`src/rtl/decimal_to_other_system.sv`:
```
// decimal_to_other_system
//   Converts a 32-bit unsigned value into an ASCII string in radix 2..16,
//   producing one digit per clock, least-significant digit first.
//   The result is 16 characters, right-justified and padded with spaces.
//
// Ports
//   clk       in   1    clock, rising edge
//   rst       in   1    asynchronous active-high reset
//   start     in   1    conversion request, accepted when busy=0
//   decimal   in   32   value to convert
//   base      in   4    radix: 2..15 literal, 0 means 16, 1 is invalid
//   result    out  128  16 ASCII chars, char 15 in [127:120]
//   busy      out  1    conversion in progress
//   done      out  1    one-cycle pulse when result is final
//   error     out  1    last accepted request had base=1
//   overflow  out  1    last result needed more than 16 digits
//
// Configuration
//   LOWERCASE_HEX_EN  defined: digits 10-15 are 'a'-'f'; undefined: 'A'-'F'.

module decimal_to_other_system (
    input  logic         clk,
    input  logic         rst,
    input  logic         start,
    input  logic [31:0]  decimal,
    input  logic [3:0]   base,
    output logic [127:0] result,
    output logic         busy,
    output logic         done,
    output logic         error,
    output logic         overflow
);

`ifdef LOWERCASE_HEX_EN
    localparam logic [7:0] LetterBase = 8'h61;
`else
    localparam logic [7:0] LetterBase = 8'h41;
`endif

    localparam logic [127:0] Blank    = {16{8'h20}};
    localparam logic [127:0] ErrorStr = {{11{8'h20}}, 8'h45, 8'h52, 8'h52, 8'h4F, 8'h52};

    logic [127:0] r_result;
    logic         r_busy;
    logic         r_done;
    logic         r_error;
    logic         r_overflow;
    logic [31:0]  r_value;
    logic [4:0]   r_radix;
    logic [5:0]   r_count;

    logic [31:0]  w_divisor;
    logic [31:0]  w_quot;
    logic [4:0]   w_rem;
    logic [7:0]   w_char;

    // Radix 0/1 never reaches the digit path; substitute 2 so the divider
    // never sees a zero divisor.
    assign w_divisor = (r_radix < 5'd2) ? 32'd2 : {27'd0, r_radix};
    assign w_quot    = r_value / w_divisor;
    assign w_rem     = 5'(r_value % w_divisor);
    assign w_char    = (w_rem < 5'd10) ? (8'h30 + {3'd0, w_rem})
                                       : (LetterBase + {3'd0, w_rem} - 8'd10);

    always_ff @(posedge clk or posedge rst) begin
        if (rst) begin
            r_result   <= Blank;
            r_busy     <= 1'b0;
            r_done     <= 1'b0;
            r_error    <= 1'b0;
            r_overflow <= 1'b0;
            r_value    <= 32'd0;
            r_radix    <= 5'd0;
            r_count    <= 6'd0;
        end else begin
            r_done <= 1'b0;
            if (start && !r_busy) begin
                r_result   <= Blank;
                r_busy     <= 1'b1;
                r_error    <= 1'b0;
                r_overflow <= 1'b0;
                r_value    <= decimal;
                r_radix    <= (base == 4'd0) ? 5'd16 : {1'b0, base};
                r_count    <= 6'd0;
            end else if (r_busy) begin
                if (r_radix == 5'd1) begin
                    r_result <= ErrorStr;
                    r_error  <= 1'b1;
                    r_done   <= 1'b1;
                    r_busy   <= 1'b0;
                end else begin
                    // Only the 16 least-significant digits fit; later ones
                    // only flag overflow.
                    if (r_count < 6'd16) begin
                        r_result[{r_count[3:0], 3'b000} +: 8] <= w_char;
                    end else begin
                        r_overflow <= 1'b1;
                    end
                    r_count <= r_count + 6'd1;
                    r_value <= w_quot;
                    if (w_quot == 32'd0) begin
                        r_done <= 1'b1;
                        r_busy <= 1'b0;
                    end
                end
            end
        end
    end

    assign result   = r_result;
    assign busy     = r_busy;
    assign done     = r_done;
    assign error    = r_error;
    assign overflow = r_overflow;

endmodule

```
`config.mk`:
```
export PLATFORM = ihp-sg13g2
export DESIGN_NAME = decimal_to_other_system
export DESIGN_NICKNAME = d
export VERILOG_FILES = /design/src/rtl/decimal_to_other_system.sv
export SDC_FILE = /design/constraint.sdc
export NUM_CORES = 1
export LEC_CHECK = 0
export BUFFER_PORTS_ARGS = -buffer_cell sg13g2_buf_2
export CELL_PAD_IN_SITES_DETAIL_PLACEMENT = 1
export CELL_PAD_IN_SITES_GLOBAL_PLACEMENT = 1
export CORE_MARGIN = 22
export CORE_UTILIZATION = 53
export DETAILED_ROUTE_END_ITERATION = 12
export GPL_TIMING_DRIVEN = 0
export HOLD_SLACK_MARGIN = 0.02
export PLACE_DENSITY = 0.9
export SLEW_MARGIN = 20
export SYNTH_ARGS = -nofsm -noshare
export SYNTH_HDL_FRONTEND = slang
export SYNTH_SLANG_ARGS = --single-unit
```
`constraint.sdc`:
```
create_clock -name clk -period 42.8 [get_ports clk]
set_clock_uncertainty 0.1 [all_clocks]
set_input_delay 4.28 -clock clk [delete_from_list [all_inputs] [get_ports clk]]
set_output_delay 4.28 -clock clk [all_outputs]
set_load 0.01 [all_outputs]
```
`ihp-sg13g2_excerpts/config.mk`:
```
# From ihp-sg13g2/config.mk (excerpt)
# The design's config.mk overrides what is set with ?=.
export DONT_USE_CELLS += \
sg13g2_lgcp_1 \
sg13g2_sighold \
sg13g2_slgcp_1 \
sg13g2_dfrbp_2
export CORE_MARGIN ?= 17.5
export PLACE_DENSITY ?= 0.65
export MIN_ROUTING_LAYER    ?= Metal2
export MAX_ROUTING_LAYER    ?= Metal5
```
`ihp-sg13g2_excerpts/tech.lef`:
```
# From ihp-sg13g2/lef/sg13g2_tech.lef (excerpt)
LAYER Metal2
  TYPE ROUTING ;
  DIRECTION VERTICAL ;
  PITCH 0.48 ;
  WIDTH 0.20 ;
END Metal2
LAYER Metal3
  TYPE ROUTING ;
  DIRECTION HORIZONTAL ;
  PITCH 0.42 ;
  WIDTH 0.20 ;
END Metal3
LAYER Metal4
  TYPE ROUTING ;
  DIRECTION VERTICAL ;
  PITCH 0.48 ;
  WIDTH 0.20 ;
END Metal4
LAYER Metal5
  TYPE ROUTING ;
  DIRECTION HORIZONTAL ;
  PITCH 0.42 ;
  WIDTH 0.20 ;
END Metal5
# From ihp-sg13g2/lef/sg13g2_stdcell.lef (excerpt)
SITE CoreSite
  CLASS CORE ;
  SIZE 0.48 BY 3.78 ;
END CoreSite
```
`ihp-sg13g2_excerpts/setRC.tcl`:
```
# From ihp-sg13g2/setRC.tcl (excerpt)
# Resistance in kohm and capacitance in pF, per um of wire. Final timing uses extracted values instead.
set_layer_rc -layer Metal2 -resistance 2.53519E-03 -capacitance 1.69121E-04
set_layer_rc -layer Metal3 -resistance 1.54329E-03 -capacitance 1.82832E-04
set_layer_rc -layer Metal4 -resistance 6.31424E-04 -capacitance 1.66454E-04
set_layer_rc -layer Metal5 -resistance 6.84051E-04 -capacitance 8.57431E-05
set_wire_rc -signal -resistance 2.07259E-03 -capacitance 1.73072E-04
set_wire_rc -clock -resistance 2.48603E-03 -capacitance 1.44812E-04
```
`ihp-sg13g2_excerpts/cells.lib`:
```
/* An excerpt, not the whole library; the values are those that the flow read. Cells: for some kinds
   of gate, the type with the most instances after synthesis of the first run. It also covers part
   of the worst setup path after synthesis of the first run. Some of that path's arcs have their
   delay table, with only the index points near the path's slews and loads. Of an arc's conditions,
   only those that set its delay on the path are kept. Everything else is left out. */
/* ihp-sg13g2/lib/sg13g2_stdcell_typ_1p20V_25C.lib */
library (sg13g2_stdcell_typ_1p20V_25C) {
  delay_model : table_lookup;
  capacitive_load_unit (1,pf);
  leakage_power_unit : "1pW";
  time_unit : "1ns";
  voltage_unit : "1V";
  input_threshold_pct_fall : 50;
  input_threshold_pct_rise : 50;
  nom_temperature : 25;
  nom_voltage : 1.2;
  output_threshold_pct_fall : 50;
  output_threshold_pct_rise : 50;
  slew_lower_threshold_pct_fall : 20;
  slew_lower_threshold_pct_rise : 20;
  slew_upper_threshold_pct_fall : 80;
  slew_upper_threshold_pct_rise : 80;
  operating_conditions (sg13g2_stdcell_typ_1p20V_25C) {
    process : 1;
    temperature : 25;
    voltage : 1.2;
  }
  lu_table_template (TIMING_DELAY_7x7ds1) {
    variable_1 : input_net_transition;
    variable_2 : total_output_net_capacitance;
  }
  cell (sg13g2_a21o_1) {
    area : 12.7008;
    pin (X) {
      direction : "output";
      function : "((A1*A2)+B1)";
      timing () {
        related_pin : "A2";
        timing_sense : positive_unate;
        timing_type : combinational;
        when : "!B1";
        cell_fall (TIMING_DELAY_7x7ds1) {
          index_1 ("0.0186, 0.0966");
          index_2 ("0.001, 0.0234");
          values ( \
            "0.100553, 0.165033", \
            "0.131804, 0.196942" \
          );
        }
      }
    }
    pin (A1) {
      direction : "input";
      capacitance : 0.00271758;
      rise_capacitance : 0.00270998;
      fall_capacitance : 0.00272519;
    }
    pin (A2) {
      direction : "input";
      capacitance : 0.00280734;
      rise_capacitance : 0.00285139;
      fall_capacitance : 0.00276328;
    }
    pin (B1) {
      direction : "input";
      capacitance : 0.00263163;
      rise_capacitance : 0.00269596;
      fall_capacitance : 0.00256731;
    }
  }
  cell (sg13g2_a21oi_1) {
    area : 9.072;
    cell_leakage_power : 114.477;
    pin (Y) {
      direction : "output";
      function : "!((A1*A2)+B1)";
    }
    pin (A1) {
      direction : "input";
      capacitance : 0.00301392;
      rise_capacitance : 0.00298592;
      fall_capacitance : 0.00304192;
    }
    pin (A2) {
      direction : "input";
      capacitance : 0.00304949;
      rise_capacitance : 0.00309582;
      fall_capacitance : 0.00300316;
    }
    pin (B1) {
      direction : "input";
      capacitance : 0.00287829;
      rise_capacitance : 0.0029488;
      fall_capacitance : 0.00280779;
    }
  }
  cell (sg13g2_and2_1) {
    area : 9.072;
    pin (X) {
      direction : "output";
      function : "(A*B)";
      timing () {
        related_pin : "B";
        timing_sense : positive_unate;
        timing_type : combinational;
        cell_rise (TIMING_DELAY_7x7ds1) {
          index_1 ("0.0966, 0.174, 0.3294");
          index_2 ("0.001, 0.0234");
          values ( \
            "0.101782, 0.171414", \
            "0.12286, 0.19369", \
            "0.153264, 0.226618" \
          );
        }
      }
    }
    pin (A) {
      direction : "input";
      capacitance : 0.00254256;
      rise_capacitance : 0.00254437;
      fall_capacitance : 0.00254074;
    }
    pin (B) {
      direction : "input";
      capacitance : 0.00253612;
      rise_capacitance : 0.0025895;
      fall_capacitance : 0.00248274;
    }
  }
  cell (sg13g2_buf_4) {
    area : 14.5152;
    cell_leakage_power : 337.354;
    pin (X) {
      direction : "output";
      function : "A";
      timing () {
        related_pin : "A";
        timing_sense : positive_unate;
        timing_type : combinational;
        cell_fall (TIMING_DELAY_7x7ds1) {
          index_1 ("0.0186, 0.0966");
          index_2 ("0.001, 0.0936");
          values ( \
            "0.0624446, 0.126646", \
            "0.0998451, 0.165055" \
          );
        }
      }
    }
    pin (A) {
      direction : "input";
      capacitance : 0.00370215;
      rise_capacitance : 0.0038592;
      fall_capacitance : 0.00354511;
    }
  }
  cell (sg13g2_nand2_1) {
    area : 7.2576;
    cell_leakage_power : 81.2456;
    pin (Y) {
      direction : "output";
      function : "!(A*B)";
    }
    pin (A) {
      direction : "input";
      capacitance : 0.00288593;
      rise_capacitance : 0.00292764;
      fall_capacitance : 0.00284422;
    }
    pin (B) {
      direction : "input";
      capacitance : 0.00297812;
      rise_capacitance : 0.00309603;
      fall_capacitance : 0.0028602;
    }
  }
  cell (sg13g2_nor2_1) {
    area : 7.2576;
    cell_leakage_power : 82.9235;
    pin (Y) {
      direction : "output";
      function : "!(A+B)";
    }
    pin (A) {
      direction : "input";
      capacitance : 0.00304068;
      rise_capacitance : 0.00301218;
      fall_capacitance : 0.00306918;
    }
    pin (B) {
      direction : "input";
      capacitance : 0.00291906;
      rise_capacitance : 0.00299277;
      fall_capacitance : 0.00284534;
    }
  }
  cell (sg13g2_o21ai_1) {
    area : 9.072;
    cell_leakage_power : 126.64;
    pin (Y) {
      direction : "output";
      function : "!((A1+A2)*B1)";
      timing () {
        related_pin : "A2";
        timing_sense : negative_unate;
        timing_type : combinational;
        cell_fall (TIMING_DELAY_7x7ds1) {
          index_1 ("0.0966, 0.174, 0.3294");
          index_2 ("0.001, 0.0234");
          values ( \
            "0.0625656, 0.168741", \
            "0.0752713, 0.197652", \
            "0.0903018, 0.244209" \
          );
        }
      }
    }
    pin (A1) {
      direction : "input";
      capacitance : 0.00337155;
      rise_capacitance : 0.00346418;
      fall_capacitance : 0.00327892;
    }
    pin (A2) {
      direction : "input";
      capacitance : 0.0033406;
      rise_capacitance : 0.00352754;
      fall_capacitance : 0.00315366;
    }
    pin (B1) {
      direction : "input";
      capacitance : 0.00320963;
      rise_capacitance : 0.00329962;
      fall_capacitance : 0.00311964;
    }
  }
  cell (sg13g2_or2_1) {
    area : 9.072;
    pin (X) {
      direction : "output";
      function : "(A+B)";
      timing () {
        related_pin : "A";
        timing_sense : positive_unate;
        timing_type : combinational;
        cell_fall (TIMING_DELAY_7x7ds1) {
          index_1 ("0.0186, 0.0966, 0.174");
          index_2 ("0.001, 0.0234");
          values ( \
            "0.0927283, 0.157376", \
            "0.122088, 0.187558", \
            "0.142595, 0.209748" \
          );
        }
      }
    }
    pin (A) {
      direction : "input";
      capacitance : 0.00246875;
      rise_capacitance : 0.0024593;
      fall_capacitance : 0.00247819;
    }
    pin (B) {
      direction : "input";
      capacitance : 0.00229712;
      rise_capacitance : 0.00234896;
      fall_capacitance : 0.00224527;
    }
  }
  cell (sg13g2_xor2_1) {
    area : 14.5152;
    pin (X) {
      direction : "output";
      function : "(A^B)";
      timing () {
        related_pin : "B";
        timing_sense : positive_unate;
        timing_type : combinational;
        when : "!A";
        cell_fall (TIMING_DELAY_7x7ds1) {
          index_1 ("0.0186, 0.0966, 0.174");
          index_2 ("0.001, 0.0234");
          values ( \
            "0.0809645, 0.141876", \
            "0.112178, 0.174534", \
            "0.133433, 0.197358" \
          );
        }
      }
    }
    pin (A) {
      direction : "input";
      capacitance : 0.00574527;
      rise_capacitance : 0.00581365;
      fall_capacitance : 0.00567688;
    }
    pin (B) {
      direction : "input";
      capacitance : 0.00513561;
      rise_capacitance : 0.00521677;
      fall_capacitance : 0.00505445;
    }
  }
}
```
======== After elaboration in Yosys (flattened, before gate mapping) ========
Cells that the tools add are included.
storage, ports and cells
  input bits .............................. 39
  register bits ........................... 175
  word-level logic and storage cells ...... 63
cells by class
  $add $sub $neg .......................... 5
  eq/ne operators ......................... 3
  multiplexer cells ....................... 29
  divide/modulo/power cells ............... 2
  $lt $le $gt $ge ......................... 3
  reduce and logical (&&, ||, !) cells .... 11
  shift operators ......................... 2
operators with widths
  cell                       number
  $mux W128                  4
  $bwmux W128                1
  $shift A8 B9 Y128 const A  1
  $shiftx A8 B9 Y128         1
  $mux W32                   3
  $div A32 B32 Y32           1
  $logic_not A32 Y1          1
  $mod A32 B32 Y32           1
  $mux W6                    3
  $mux W1                    15
  $mux W5                    2
  $neg A7 Y9                 1
  $add A7 B5 Y8 const A      1
  $mux W8                    1
  $sub A8 B4 Y8 const B      1
  $add A6 B5 Y7 const A      1
  $add A6 B1 Y6 const B      1
  $lt A6 B5 Y1 const B       1
  $reduce_and A2 Y1          3
  $eq A5 B1 Y1 const B       1
  $lt A5 B2 Y1 const B       1
  $lt A5 B4 Y1 const B       1
  $logic_not A4 Y1           1
  $ne A2 B2 Y1 const B       2
  other kinds (5)            6

======== Depth between registers and ports, before layout ========
Gate-level depths: netlist of the first run.
  word-level depth ........................ 12
  gate-level depth with buffers ........... 225
  mapped depth without buffers ............ 148

======== Worst setup path before layout of the first run ========
OpenSTA, ideal clock, no wires.
  path type ............................... reg-to-reg
  from .................................... register r_radix[3]
  to ...................................... register r_result[0], in the netlist result[0]
  library setup time ...................... 0.121 ns
  clock period less this slack ............ 23.836 ns
  arrival time ............................ 23.615 ns
  buffers on the path ..................... 68
  stages on the path, launching flop included .. 216
  slack ................................... 18.964 ns
  path through ............................ dfrbpq_1 buf_8 or2_1 buf_8 a221oi_1 a221oi_1 a21o_1 buf_4 or2_1 buf_8 o21ai_1 buf_2 nand3_1 a221oi_1 buf_4 and2_1 buf_8 a21o_2 [180 not listed] buf_8 o21ai_1 and3_1 buf_8 nor3_2 nor4_2 o21ai_1 a21o_2 mux2_1 xor2_1 buf_4 o21ai_1 and2_1 buf_8 xor2_1 buf_8 buf_16 o21ai_1
on the way
  longest elaborated chain between the ends .. 12
  elaborated cells on any way between the ends .. 17
  those cells by class .................... add/sub (3); div (1); order compare (2); eq/ne (1); shift (1); mux (7); reduce/logical (2)
RTL lines
  item                             line  source
  from (decl)                      49    logic [4:0] r_radix;
  from (signal assigned)           83    r_radix <= (base == 4'd0) ? 5'd16 : {1'b0, base};
  $lt A5 B2 Y1                     59    assign w_divisor = (r_radix < 5'd2) ? 32'd2 : {27'd0, r_radix};
  $mux W5                          59
  $mod A32 B32 Y32                 61    assign w_rem = 5'(r_value % w_divisor);
  $add A7 B5 Y8                    63    : (LetterBase + {3'd0, w_rem} - 8'd10);
  $sub A8 B4 Y8                    63
  $mux W8                          62    assign w_char = (w_rem < 5'd10) ? (8'h30 + {3'd0, w_rem})
  $shiftx A8 B9 Y128               95    r_result[{r_count[3:0], 3'b000} +: 8] <= w_char;
  $bwmux W128                      95
  $mux W128                        94    if (r_count < 6'd16) begin
  $mux W128                        86    if (r_radix == 5'd1) begin
  $mux W128                        85    end else if (r_busy) begin
  $mux W128                        77    if (start && !r_busy) begin
  to (signal assigned)             78    r_result <= Blank;
  to (signal assigned)             87    r_result <= ErrorStr;
  to (signal, indexed assignment)  95
  to (decl)                        43    logic [127:0] r_result;
Parallel ways exist; a longest one is shown, timed or not. The select of a mux whose other input is x is not followed.
A chain may end at the register's enable or synchronous reset.

======== Final worst setup path of the first run ========
  from .................................... register r_radix[0]
  to ...................................... register r_result[30], in the netlist result[30]
Same word-level chain as after synthesis.

======== Use of the excerpt's cells after synthesis of the first run ========
instances and area
  library cell                   number  total area (um^2)
  o21ai_1                        420     3810.2
  nand2_1                        359     2605.5
  nor2_1                         324     2351.5
  a21oi_1                        238     2159.1
  buf_4                          164     2380.5
  a21o_1                         101     1282.8
  and2_1                         76      689.5
  or2_1                          40      362.9
  xor2_1                         19      275.8
  types not in the excerpt (39)  1917    29273.9
  total                          3658    45191.6

======== Worst setup path after synthesis of the first run, arc by arc ========
OpenSTA, ideal clock, no wires.
start of the path
  path type ............................... reg-to-reg
  launch clock arrival .................... 0.0000 ns
arc by arc
  library cell      arc       edge in and out  input slew (ns)  load capacitance (pF)  cell delay (ns)
  dfrbpq_1          CLK -> Q  rise -> fall     0.0000           0.0084                 0.1635
  buf_8             A -> X    fall -> fall     0.0358           0.0362                 0.0837
  or2_1             A -> X    fall -> fall     0.0296           0.0084                 0.1183
  buf_8             A -> X    fall -> fall     0.0437           0.0180                 0.0810
  a221oi_1          C1 -> Y   fall -> rise     0.0232           0.0062                 0.1016
  a221oi_1          A1 -> Y   rise -> fall     0.1474           0.0028                 0.1125
  a21o_1            A2 -> X   fall -> fall     0.0868           0.0036                 0.1352
  buf_4             A -> X    fall -> fall     0.0296           0.0149                 0.0774
  or2_1             A -> X    fall -> fall     0.0269           0.0084                 0.1173
  buf_8             A -> X    fall -> fall     0.0437           0.0171                 0.0807
  o21ai_1           A2 -> Y   fall -> rise     0.0229           0.0027                 0.0718
  buf_2             A -> X    rise -> rise     0.0642           0.0140                 0.0980
  [192 not listed]  --        --               --               --                     --
  o21ai_1           A2 -> Y   rise -> fall     0.2191           0.0059                 0.1082
  a21o_2            A2 -> X   fall -> fall     0.0689           0.0111                 0.1635
  mux2_1            S -> X    fall -> fall     0.0430           0.0050                 0.1297
  xor2_1            B -> X    fall -> fall     0.0416           0.0036                 0.0972
  buf_4             A -> X    fall -> fall     0.0458           0.0204                 0.0890
  o21ai_1           A1 -> Y   fall -> rise     0.0314           0.0080                 0.1207
  and2_1            B -> X    rise -> rise     0.1156           0.0087                 0.1310
  buf_8             A -> X    rise -> rise     0.0502           0.0273                 0.0816
  xor2_1            B -> X    rise -> rise     0.0285           0.0087                 0.1231
  buf_8             A -> X    rise -> rise     0.1068           0.0381                 0.1117
  buf_16            A -> X    rise -> rise     0.0360           0.0347                 0.0711
  o21ai_1           A1 -> Y   rise -> fall     0.0234           0.0014                 0.0498
end of the path
  arrival time ............................ 23.6148 ns
  required time ........................... 42.5787 ns
  slack ................................... 18.9639 ns

==> metrics.csv, run 1 <==
stage,metric,value,unit
timing,relSlewSlack,76.5,%
worst_setup_path,regToRegSetupSlack,10.86,ns
floorplan,core,0.0849,mm^2
worst_setup_path,critical_path.endpoint_type,register,
worst_setup_path,path_class,reg -> reg,
clock_network,post-cts-setup-buffers,0,
placement,pre_cts_ws,12.08,ns
floorplan,pin_count,171,
worst_setup_path,cp_num_buf_inv,83,
timing,drv_fanout,1,
worst_setup_path,cp_data_arrival_time,31.98,ns
floorplan,rows,77,
worst_setup_path,r2r-start,r_radix[0],
timing,clock.fmax,31.3,MHz
synthesis,syn_area,0.0452,mm^2
placement,gpl.final_weighted_congestion,0.499,
worst_setup_path,critPathRequiredTime,42.84,ns
hold_path,hold_depth,2,
worst_setup_path,reg2reg_to,result[30],
clock_network,htree_levels,5,
hold_path,hold-path-endpoint,result[44],
synthesis,synth-seq-area-share,17.2,%
clock_network,cts_root_buf,buf_16,
cells_and_area,nets,4161,
global_routing,grt_max_degree,17,
clock_network,path_clk_slew,0.02,ns
worst_setup_path,worst_path_most_repeated_cell,buf_4,
synthesis,yosys.area_share.simple,30.5,%
timing,tns,0,ns
floorplan,die_h,336,um
cells_and_area,diodes,0,
timing,fin_crit_sh,74.6,%
global_routing,overflow,0,
floorplan,taps,0,
floorplan,die-area,0.113,mm^2
timing,rsz0062_at_grt,no,
global_routing,grt_pass1_vias,29000,
route,vias_per_cell,7.25,
synthesis,ys_seq_elements,159,
synthesis,synth_comb_area_leader,simple AND/OR/NAND/NOR gates,
synthesis,ys_types,48,
worst_setup_path,cp-start-kind,register,
floorplan,dieWidth,336,um
worst_setup_path,cpMaxStageDelayCell,nor4_1,
route,firstDrtPassIters,7,
global_routing,grt_first_pass_wirelength,221,mm
clock_network,cts-resized-gates,0,
global_routing,grt_use_total,16.8,%
timing,setup_violations,0,
synthesis,synthMuxAreaShare,3.14,%
timing,finalCriticalPeriod,31.94,ns
placement,dpl.hpwl,111,mm
hold_path,min_from,result[44],
clock_network,postCtsHoldBufs,0,
hold_path,hold_path.class,reg -> reg,
synthesis,synthXorXnorAreaFrac,5.49,%
synthesis,synth_compound_area_share,24.5,%
floorplan,initial_core_util,53.2,%
timing,finalWorstSetupSlack,10.86,ns
route,wirelength_metal2,71.7,mm
worst_setup_path,ff2ff_path_depth,228,
placement,port_buffers,153,
clock_network,clk_path_buf_depth,3,
job,max_cap_violations,0,
route,ant_nets,0,
synthesis,postSynthCellCount,3658,
worst_setup_path,path_max_fanout,8,
timing,finalHoldViolations,0,
synthesis,ys_warn_count,1,
clock_network,cts_tree,built,
run_status,violations,max-fanout violations,
cells_and_area,syn2layout_area_growth,12.2,%
run_status,status,"finished, violations left",
route,wl_metal4,15.9,mm
route,vias,29900,
route,wl_per_cell,36.2,um
clock_network,clock_sinks,159,
clock_network,cts_made_buffers,49,
timing,tightestPinTransition,0.589,ns
route,routed_wl,149,mm
clock_network,clk_latency,0.30,ns
synthesis,syn_area_per_cell,12.4,um^2
worst_setup_path,path_delay_family,buffers and inverters,
route,drtIter0Drc,2571,
global_routing,antenna_found_initial,0,
route,drc_errors,0,
route,wl_metal3,61.3,mm
cells_and_area,final.fill_count,6313,
worst_setup_path,crit_start,r_radix[0],
cells_and_area,layout-drive-gt1-share,19.0,%
timing,report.final.slew_viol_count,0,
worst_setup_path,slowest_delay,0.39,ns
## cell families after synthesis
kind of cell / after synthesis
and+or+nand+nor: 1515
buffers and inverters: 690
other: 1
xor gates and xnor gates: 171
muxes: 77
DFF: 159
AOI/OAI and AO/OA: 1045
## sequential cells by signal, summed over array words and instances (netlist names)
name	cells
error	1
r_count	6
overflow	1
busy	1
done	1
r_value	32
result	112
r_radix	5
## worst min-delay path, cell delays in order (launching register included)
cell and delay (ns):
dfrbpq_1 0.17, nand2_1 0.04, nand2_1 0.04
## cells in the final DEF (no fill, tap or decap), types with 140 or more instances in the layout
cell and n:
o21ai_1 420, buf_1 383, nand2_1 359, nor2_1 324, buf_2 241, a21oi_1 238
buf_4 164, nand3_1 163, dfrbpq_1 159, xnor2_1 152, inv_1 140, buf_8 140
## worst max-delay path by stage
stage	slack, ns	cells past startpoint	end
after floorplan	18.96	215	result[0]
after global placement	15.98	213	result[6]
after detailed placement	12.08	228	result[30]
after CTS	11.46	227	result[30]
after global routing	8.70	230	result[30]
final	10.86	228	result[30]
## metrics by stage
step                util, %  instances  cell area (um^2)  hold slack (ns)
floorplan                 -       3673             45300            0.162
global placement       55.0       3826             46700            0.170
detailed placement     57.1       4071             48500            0.175
CTS                    59.7       4121             50700            0.182
global route           59.7       4121             50700            0.198
finish                 59.7       4121             50700            0.182
## metal layers
| layer | vias up | global-route usage, % | share of wire (%) |
|---|---|---|---|
| Metal1 | 13700 | - | - |
| Metal5 | - | 0.0880 | 0.33 |
| Metal2 | 14400 | 42.0 | 48 |
| Metal3 | 1786 | 24.5 | 41 |
| Metal4 | 42 | 2.53 | 11 |
## synth_stat cells (all sizes together)
| master | number | share of area, % |
|---|---|---|
| a21o | 114 | 3.3 |
| and3 | 45 | 1.3 |
| and2 | 81 | 1.6 |
| or3 | 46 | 1.3 |
| a221oi | 134 | 4.3 |
| nand3b | 30 | 0.84 |
| a22oi | 87 | 2.1 |
| mux2 | 77 | 3.1 |
| nor2 | 346 | 5.7 |
| dfrbpq | 159 | 17 |
| nor3 | 124 | 2.7 |
| or2 | 42 | 0.85 |
| xnor2 | 152 | 4.9 |
| a21oi | 290 | 6.4 |
| buf | 536 | 17 |
| nand4 | 68 | 1.6 |
| tielo | 1 | 0.016 |
| inv | 154 | 1.9 |
| or4 | 26 | 0.84 |
| nor2b | 26 | 0.53 |
| nand2b | 68 | 1.4 |
| nand2 | 376 | 6.2 |
| nand3 | 163 | 3.3 |
| xor2 | 19 | 0.61 |
| nor4 | 48 | 1.4 |
| and4 | 26 | 0.84 |
| o21ai | 420 | 8.4 |
## area by class of cell
cell class                 instances  area, um^2  share of cell area (%)
multi-input combinational       2808       28800                    56.7
tie                               16         116                   0.229
inverter                         154         873                    1.72
clock buffer                      49        2220                    4.38
clock inverter                     1        5.44                  0.0107
sequential                       159        7790                    15.4
buffer                           536        7750                    15.3
timing repair buffer             398        3170                    6.25
Power of run 1 is left out: the tool's default activity adds up to more than one toggle a clock period on the data nets, which glitch-free logic cannot reach.
==> run 2: changes to the inputs <==
- CORE_UTILIZATION: 53 -> 45
- PLACE_DENSITY: 0.9 -> 0.81
- clock period: 42.8 -> 29.2 ns (I/O delays scaled with it)
==> run 2 against run 1 <==
Net effect: the run still ends with max-fanout violations unresolved; non-clock buffer count rose by 181; global-route usage down 3.2 points; count of clock-buffer cells in the layout unchanged; wire length decreased by 3.4%; via count decreased by 1.4%; sequential share of layout area is 0.57 points lower; fmax is 13% higher; setup slack got worse by 9.8 ns; worst hold slack gained 0.0014 ns; highest routed layer unchanged.
==> metrics.csv, run 2 (same netlist as run 1, synthesis figures left out) <==
stage,metric,value,unit,change
run_status,status,"finished, violations left",,
run_status,violations,max-fanout violations,,
cells_and_area,final.fill_count,7422,,+18%
route,vias,29500,,-1.4%
worst_setup_path,cp_num_buf_inv,85,,+2.4%
floorplan,dieWidth,361,um,+7.4%
worst_setup_path,ff2ff_path_depth,229,,+0.44%
global_routing,grtUsagemetal4,0.324,%,-2.2 points
cells_and_area,utilization,53.0,%,-6.7 points
worst_setup_path,critPathRequiredTime,29.28,ns,-13.56 ns
cells_and_area,nets,4342,,+4.3%
worst_setup_path,path_max_fanout,8,,unchanged
floorplan,die-area,0.130,mm^2,+15%
global_routing,antenna_found_initial,0,,unchanged
global_routing,grt_use_total,13.6,%,-3.2 points
timing,relSlewSlack,76.1,%,-0.42 points
worst_setup_path,r2r-start,r_radix[2],,
route,ant_nets,0,,unchanged
global_routing,overflow,0,,unchanged
clock_network,postCtsHoldBufs,0,,unchanged
worst_setup_path,worst_path_most_repeated_cell,buf_4,,
global_routing,grt_pass1_vias,28300,,-2.4%
hold_path,hold_path.class,reg -> reg,,
route,firstDrtPassIters,5,,-2
clock_network,clk_path_buf_depth,3,,unchanged
route,drtIter0Drc,1896,,-26%
worst_setup_path,regToRegSetupSlack,1.03,ns,-9.83 ns
cells_and_area,syn2layout_area_growth,16.5,%,
timing,setup_violations,0,,unchanged
floorplan,initial_core_util,45.5,%,-7.7 points
clock_network,htree_levels,5,,unchanged
timing,finalCriticalPeriod,28.17,ns,-3.77 ns
placement,port_buffers,153,,unchanged
route,wl_per_cell,33.5,um,-7.5%
worst_setup_path,cp_num_cells,229,,+0.44%
global_routing,grt_first_pass_wirelength,211,mm,-4.7%
floorplan,die_h,361,um,+7.4%
timing,finalHoldViolations,0,,unchanged
worst_setup_path,cp_data_arrival_time,28.25,ns,-3.73 ns
global_routing,gr-usage-metal3,21.7,%,-2.8 points
cells_and_area,layout-drive-gt1-share,20.5,%,+1.5 points
floorplan,taps,0,,unchanged
placement,pre_cts_ws,-1.96,ns,-14.03 ns
job,max_cap_violations,0,,unchanged
cells_and_area,final_common_cell,buf_1,,
floorplan,pin_count,171,,unchanged
route,drc_errors,0,,unchanged
cells_and_area,largest_reg_flops,112,,unchanged
worst_setup_path,cp-start-kind,register,,
cells_and_area,postLayoutCellArea,0.0527,mm^2,+3.9%
timing,clock.fmax,35.5,MHz,+13%
timing,drv_fanout,1,,unchanged
worst_setup_path,cpMaxStageDelayCell,a221oi_1,,
timing,tightestPinTransition,0.599,ns,+0.0104 ns
route,routed_wl,144,mm,-3.4%
cells_and_area,diodes,0,,unchanged
timing,report.final.slew_viol_count,0,,unchanged
timing,tns,0,ns,unchanged
cells_and_area,final_cell_mix,"buf_1 (505), o21ai_1 (420), nand2_1 (353), nor2_1 (321), buf_2 (264)",,
global_routing,grt_max_degree,17,,unchanged
floorplan,rows,83,,+7.8%
clock_network,path_clk_slew,0.02,ns,about the same
floorplan,core,0.0994,mm^2,+17%
worst_setup_path,path_delay_family,compound AO/OA/AOI/OAI gates,,
worst_setup_path,reg2reg_to,result[35],,
clock_network,cts_root_buf,buf_16,,
placement,place_area,0.0485,mm^2,unchanged
clock_network,cts_made_buffers,49,,unchanged
worst_setup_path,path_class,reg -> reg,,
global_routing,busiest_layer,Metal2,,
worst_setup_path,slowest_delay,0.25,ns,-0.14 ns
clock_network,cts_tree,built,,
placement,gpl.final_weighted_congestion,0.517,,+3.5%
timing,finalWorstSetupSlack,1.03,ns,-9.83 ns
placement,dpl.hpwl,112,mm,+0.72%
timing,fin_crit_sh,96.5,%,+22 points
global_routing,grt_use_metal2,33.4,%,-8.5 points
worst_setup_path,critical_path.endpoint_type,register,,
route,vias_per_cell,6.85,,-5.5%
clock_network,clock_sinks,159,,unchanged
worst_setup_path,crit_start,r_radix[2],,
clock_network,clk_latency,0.30,ns,about the same
worst_setup_path,worstSetupEndpoint,result[35],,
[run 2: changes by cell type in the layout (fill, tap and decap cells not counted), sizes merged]
cell | previous run | this run
buf | 983 | 1164
[run 2: layer usage]
layer | wire length, um | vias to the layer above
Metal3 | 63800 | 1101
Metal5 | 92 | -
Metal1 | - | 14100
Metal2 | 72900 | 14300
Metal4 | 7470 | 15
[run 2: final cells by class]
class | count | area, um^2 | area share [%]
buffer | 533 | 7810 | 14.8
clock buffer | 49 | 2220 | 4.22
clock inverter | 1 | 5.44 | 0.0103
inverter | 154 | 882 | 1.67
multi-input combinational | 2808 | 29000 | 55.0
sequential | 159 | 7790 | 14.8
tie | 16 | 116 | 0.220
timing repair buffer | 582 | 4880 | 9.26
[run 2: worst min-delay path by stage]
stage,startpoint,to,slack [ns],cells after the start
floorplan,result[77],result[77],0.16,2
global placement,result[44],result[44],0.17,2
detailed placement,result[110],result[110],0.17,2
CTS,result[40],result[40],0.18,2
global route,result[40],result[40],0.19,2
finish,result[116],result[116],0.18,2
[run 2: worst reg2reg max path, delay by kind of cell, from the launching register on]
kind	cells	stage delay, ns
muxes	5	0.80
xor gates and xnor gates	8	1.15
AOI/OAI and AO/OA	76	9.41
and+or+nand+nor	55	7.56
buffers and inverters	85	8.84
DFF	1	0.18
[run 2: metrics by stage]
step	std cells	hold slack, ns
floorplan	3673	0.162
global placement	3826	0.170
detailed placement	4071	0.175
CTS	4155	0.182
global route	4302	0.193
finish	4302	0.184
[run 2: what timing repair did]
action | 4_1_cts | 5_1_grt
endpoints found under the setup margin | 115 | 115
pin swaps | 29 | 151
gates resized for setup | 26 | 124
setup buffers | 34 | 150
Power of run 2 is left out for the same reason.
==> run 3: changes to the inputs <==
- CORE_MARGIN: 22 -> not set
- CORE_UTILIZATION: 45 -> 50
- PLACE_DENSITY: 0.81 -> 0.86
- clock period: 29.2 -> 30.6 ns (I/O delays scaled with it)
==> run 3 against run 2 <==
Net effect: count of clock-buffer cells in the layout stayed put; via count shrank 0.44%; wire length fell by 0.84%; final area down 2.4%; setup slack better by 0.39 ns; fmax decreased by 3.4%; the flow still finishes with violations (max-fanout violations); worst hold slack worse by 0.0047 ns.
==> metrics.csv, run 3 (same netlist as run 1, synthesis figures left out) <==
stage,metric,value,unit,change
clock_network,path_clk_slew,0.03,ns,about the same
worst_setup_path,cp-start-kind,register,,
placement,pre_cts_ws,-0.222,ns,+1.74 ns
hold_path,min_from,result[93],,
floorplan,pin_count,171,,unchanged
timing,relSlewSlack,73.1,%,-3.0 points
floorplan,rows,79,,-4.8%
route,firstDrtPassIters,5,,unchanged
cells_and_area,nets,4229,,-2.6%
floorplan,taps,0,,unchanged
route,drc_errors,0,,unchanged
clock_network,clk_path_buf_depth,3,,unchanged
floorplan,die_h,336,um,-7.0%
timing,drv_fanout,1,,unchanged
worst_setup_path,slowest_delay,0.28,ns,+0.03 ns
clock_network,htree_levels,5,,unchanged
route,routed_wl,143,mm,-0.84%
global_routing,grt_use_total,15.9,%,+2.3 points
placement,place_area,0.0485,mm^2,about the same
timing,finalHoldViolations,0,,unchanged
route,vias_per_cell,7.00,,+2.2%
timing,finalHoldWorstSlack,0.179,ns,-0.00471 ns
placement,dpl.hpwl,110,mm,-2.1%
global_routing,grt_max_degree,17,,unchanged
job,max_cap_violations,0,,unchanged
timing,finalCriticalPeriod,29.18,ns,+1.01 ns
cells_and_area,layout-drive-gt1-share,19.9,%,-0.52 points
timing,setup_violations,0,,unchanged
placement,port_buffers,153,,unchanged
cells_and_area,diodes,0,,unchanged
global_routing,grt_first_pass_wirelength,211,mm,about the same
worst_setup_path,r2r-start,r_radix[0],,
worst_setup_path,critical_path.endpoint_type,register,,
timing,clock.fmax,34.3,MHz,-3.4%
clock_network,cts_tree,built,,
clock_network,clk_latency,0.31,ns,about the same
cells_and_area,largest_reg_flops,112,,unchanged
floorplan,dieWidth,336,um,-7.0%
run_status,violations,max-fanout violations,,
global_routing,grt_pass1_vias,28400,,+0.13%
route,vias,29300,,-0.44%
worst_setup_path,cpMaxStageDelayCell,a221oi_1,,
timing,report.final.slew_viol_count,0,,unchanged
clock_network,cts_root_buf,buf_16,,
worst_setup_path,crit_start,r_radix[0],,
route,drtIter0Drc,2396,,+26%
cells_and_area,final_cell_mix,"o21ai_1 (420), buf_1 (410), nand2_1 (358), nor2_1 (324), buf_2 (276)",,
hold_path,hold_path.class,reg -> reg,,
cells_and_area,utilization,57.4,%,+4.4 points
cells_and_area,postLayoutCellArea,0.0514,mm^2,-2.4%
timing,fin_crit_sh,95.3,%,-1.1 points
worst_setup_path,critPathRequiredTime,30.66,ns,+1.38 ns
floorplan,initial_core_util,50.4,%,+5.0 points
clock_network,clock_sinks,159,,unchanged
run_status,status,"finished, violations left",,
timing,tightestPinTransition,0.673,ns,+0.0743 ns
worst_setup_path,path_class,reg -> reg,,
clock_network,cts_made_buffers,49,,unchanged
cells_and_area,syn2layout_area_growth,13.7,%,
worst_setup_path,cp_data_arrival_time,29.24,ns,+0.99 ns
placement,gpl.final_weighted_congestion,0.476,,-7.9%
global_routing,overflow,0,,unchanged
timing,finalWorstSetupSlack,1.42,ns,+0.394 ns
global_routing,antenna_found_initial,0,,unchanged
worst_setup_path,worst_path_most_repeated_cell,buf_4,,
route,wl_per_cell,34.2,um,+1.8%
cells_and_area,final_common_cell,o21ai_1,,
floorplan,core,0.0896,mm^2,-9.9%
floorplan,die-area,0.113,mm^2,-14%
route,ant_nets,0,,unchanged
worst_setup_path,path_max_fanout,8,,unchanged
[run 3: layout make-up]
| class | instances | area (um^2) |
|---|---|---|
| Multi-Input combinational cell | 2808 | 28800 |
| Fill cell | 6751 | 38200 |
| Buffer | 536 | 7750 |
| Clock buffer | 49 | 2220 |
| Inverter | 154 | 876 |
| Tie cell | 16 | 116 |
| Clock inverter | 1 | 5.44 |
| Sequential cell | 159 | 7790 |
| Timing Repair Buffer | 466 | 3770 |
[run 3: worst max-delay path, delay by kind of cell (launching register included)]
| kind | cells | cell delay [ns] |
|---|---|---|
| multiplexers | 9 | 1.51 |
| AND/OR/NAND/NOR | 50 | 6.03 |
| buffers and inverters | 92 | 10.14 |
| AO/OA/AOI/OAI | 72 | 9.27 |
| XOR/XNOR | 12 | 1.79 |
| flip-flops | 1 | 0.18 |
[run 3: what timing repair did]
action                                  in CTS  in global routing
hold buffers                                 0                  0
endpoints found under the setup margin      32                115
setup buffers                                9                 60
pin swaps                                    7                 57
gates resized for setup                      4                 51
cloned                                       0                  0
[run 3: metal layers]
metal	up-vias	GRT usage [%]	part of all wire (%)	routed length (um)
Metal1	13800	-	-	-
Metal2	14100	39.2	49	70700
Metal3	1348	24.3	42	60400
Metal4	41	1.54	8.0	11400
Metal5	-	0.0397	0.35	497
[run 3: worst paths after layout]
check,to,slack [ns],depth (start not counted)
min in group asynchronous,r_value[23],3.31,3
worst min-delay path,result[93],0.18,2
worst min register to register,result[93],0.18,2
max in group asynchronous,result[109],26.21,7
worst max-delay path,result[6],1.42,235
worst max register to register,result[6],1.42,235
[run 3: through the flow]
stage / setup TNS [ns] / std cells
after detailed placement: -1.71 / 4070
after floorplan: 0 / 3673
after global placement: 0 / 3826
final: 0 / 4189
after CTS: 0 / 4129
after global routing: -7.53 / 4189
Power of run 3 is left out for the same reason.
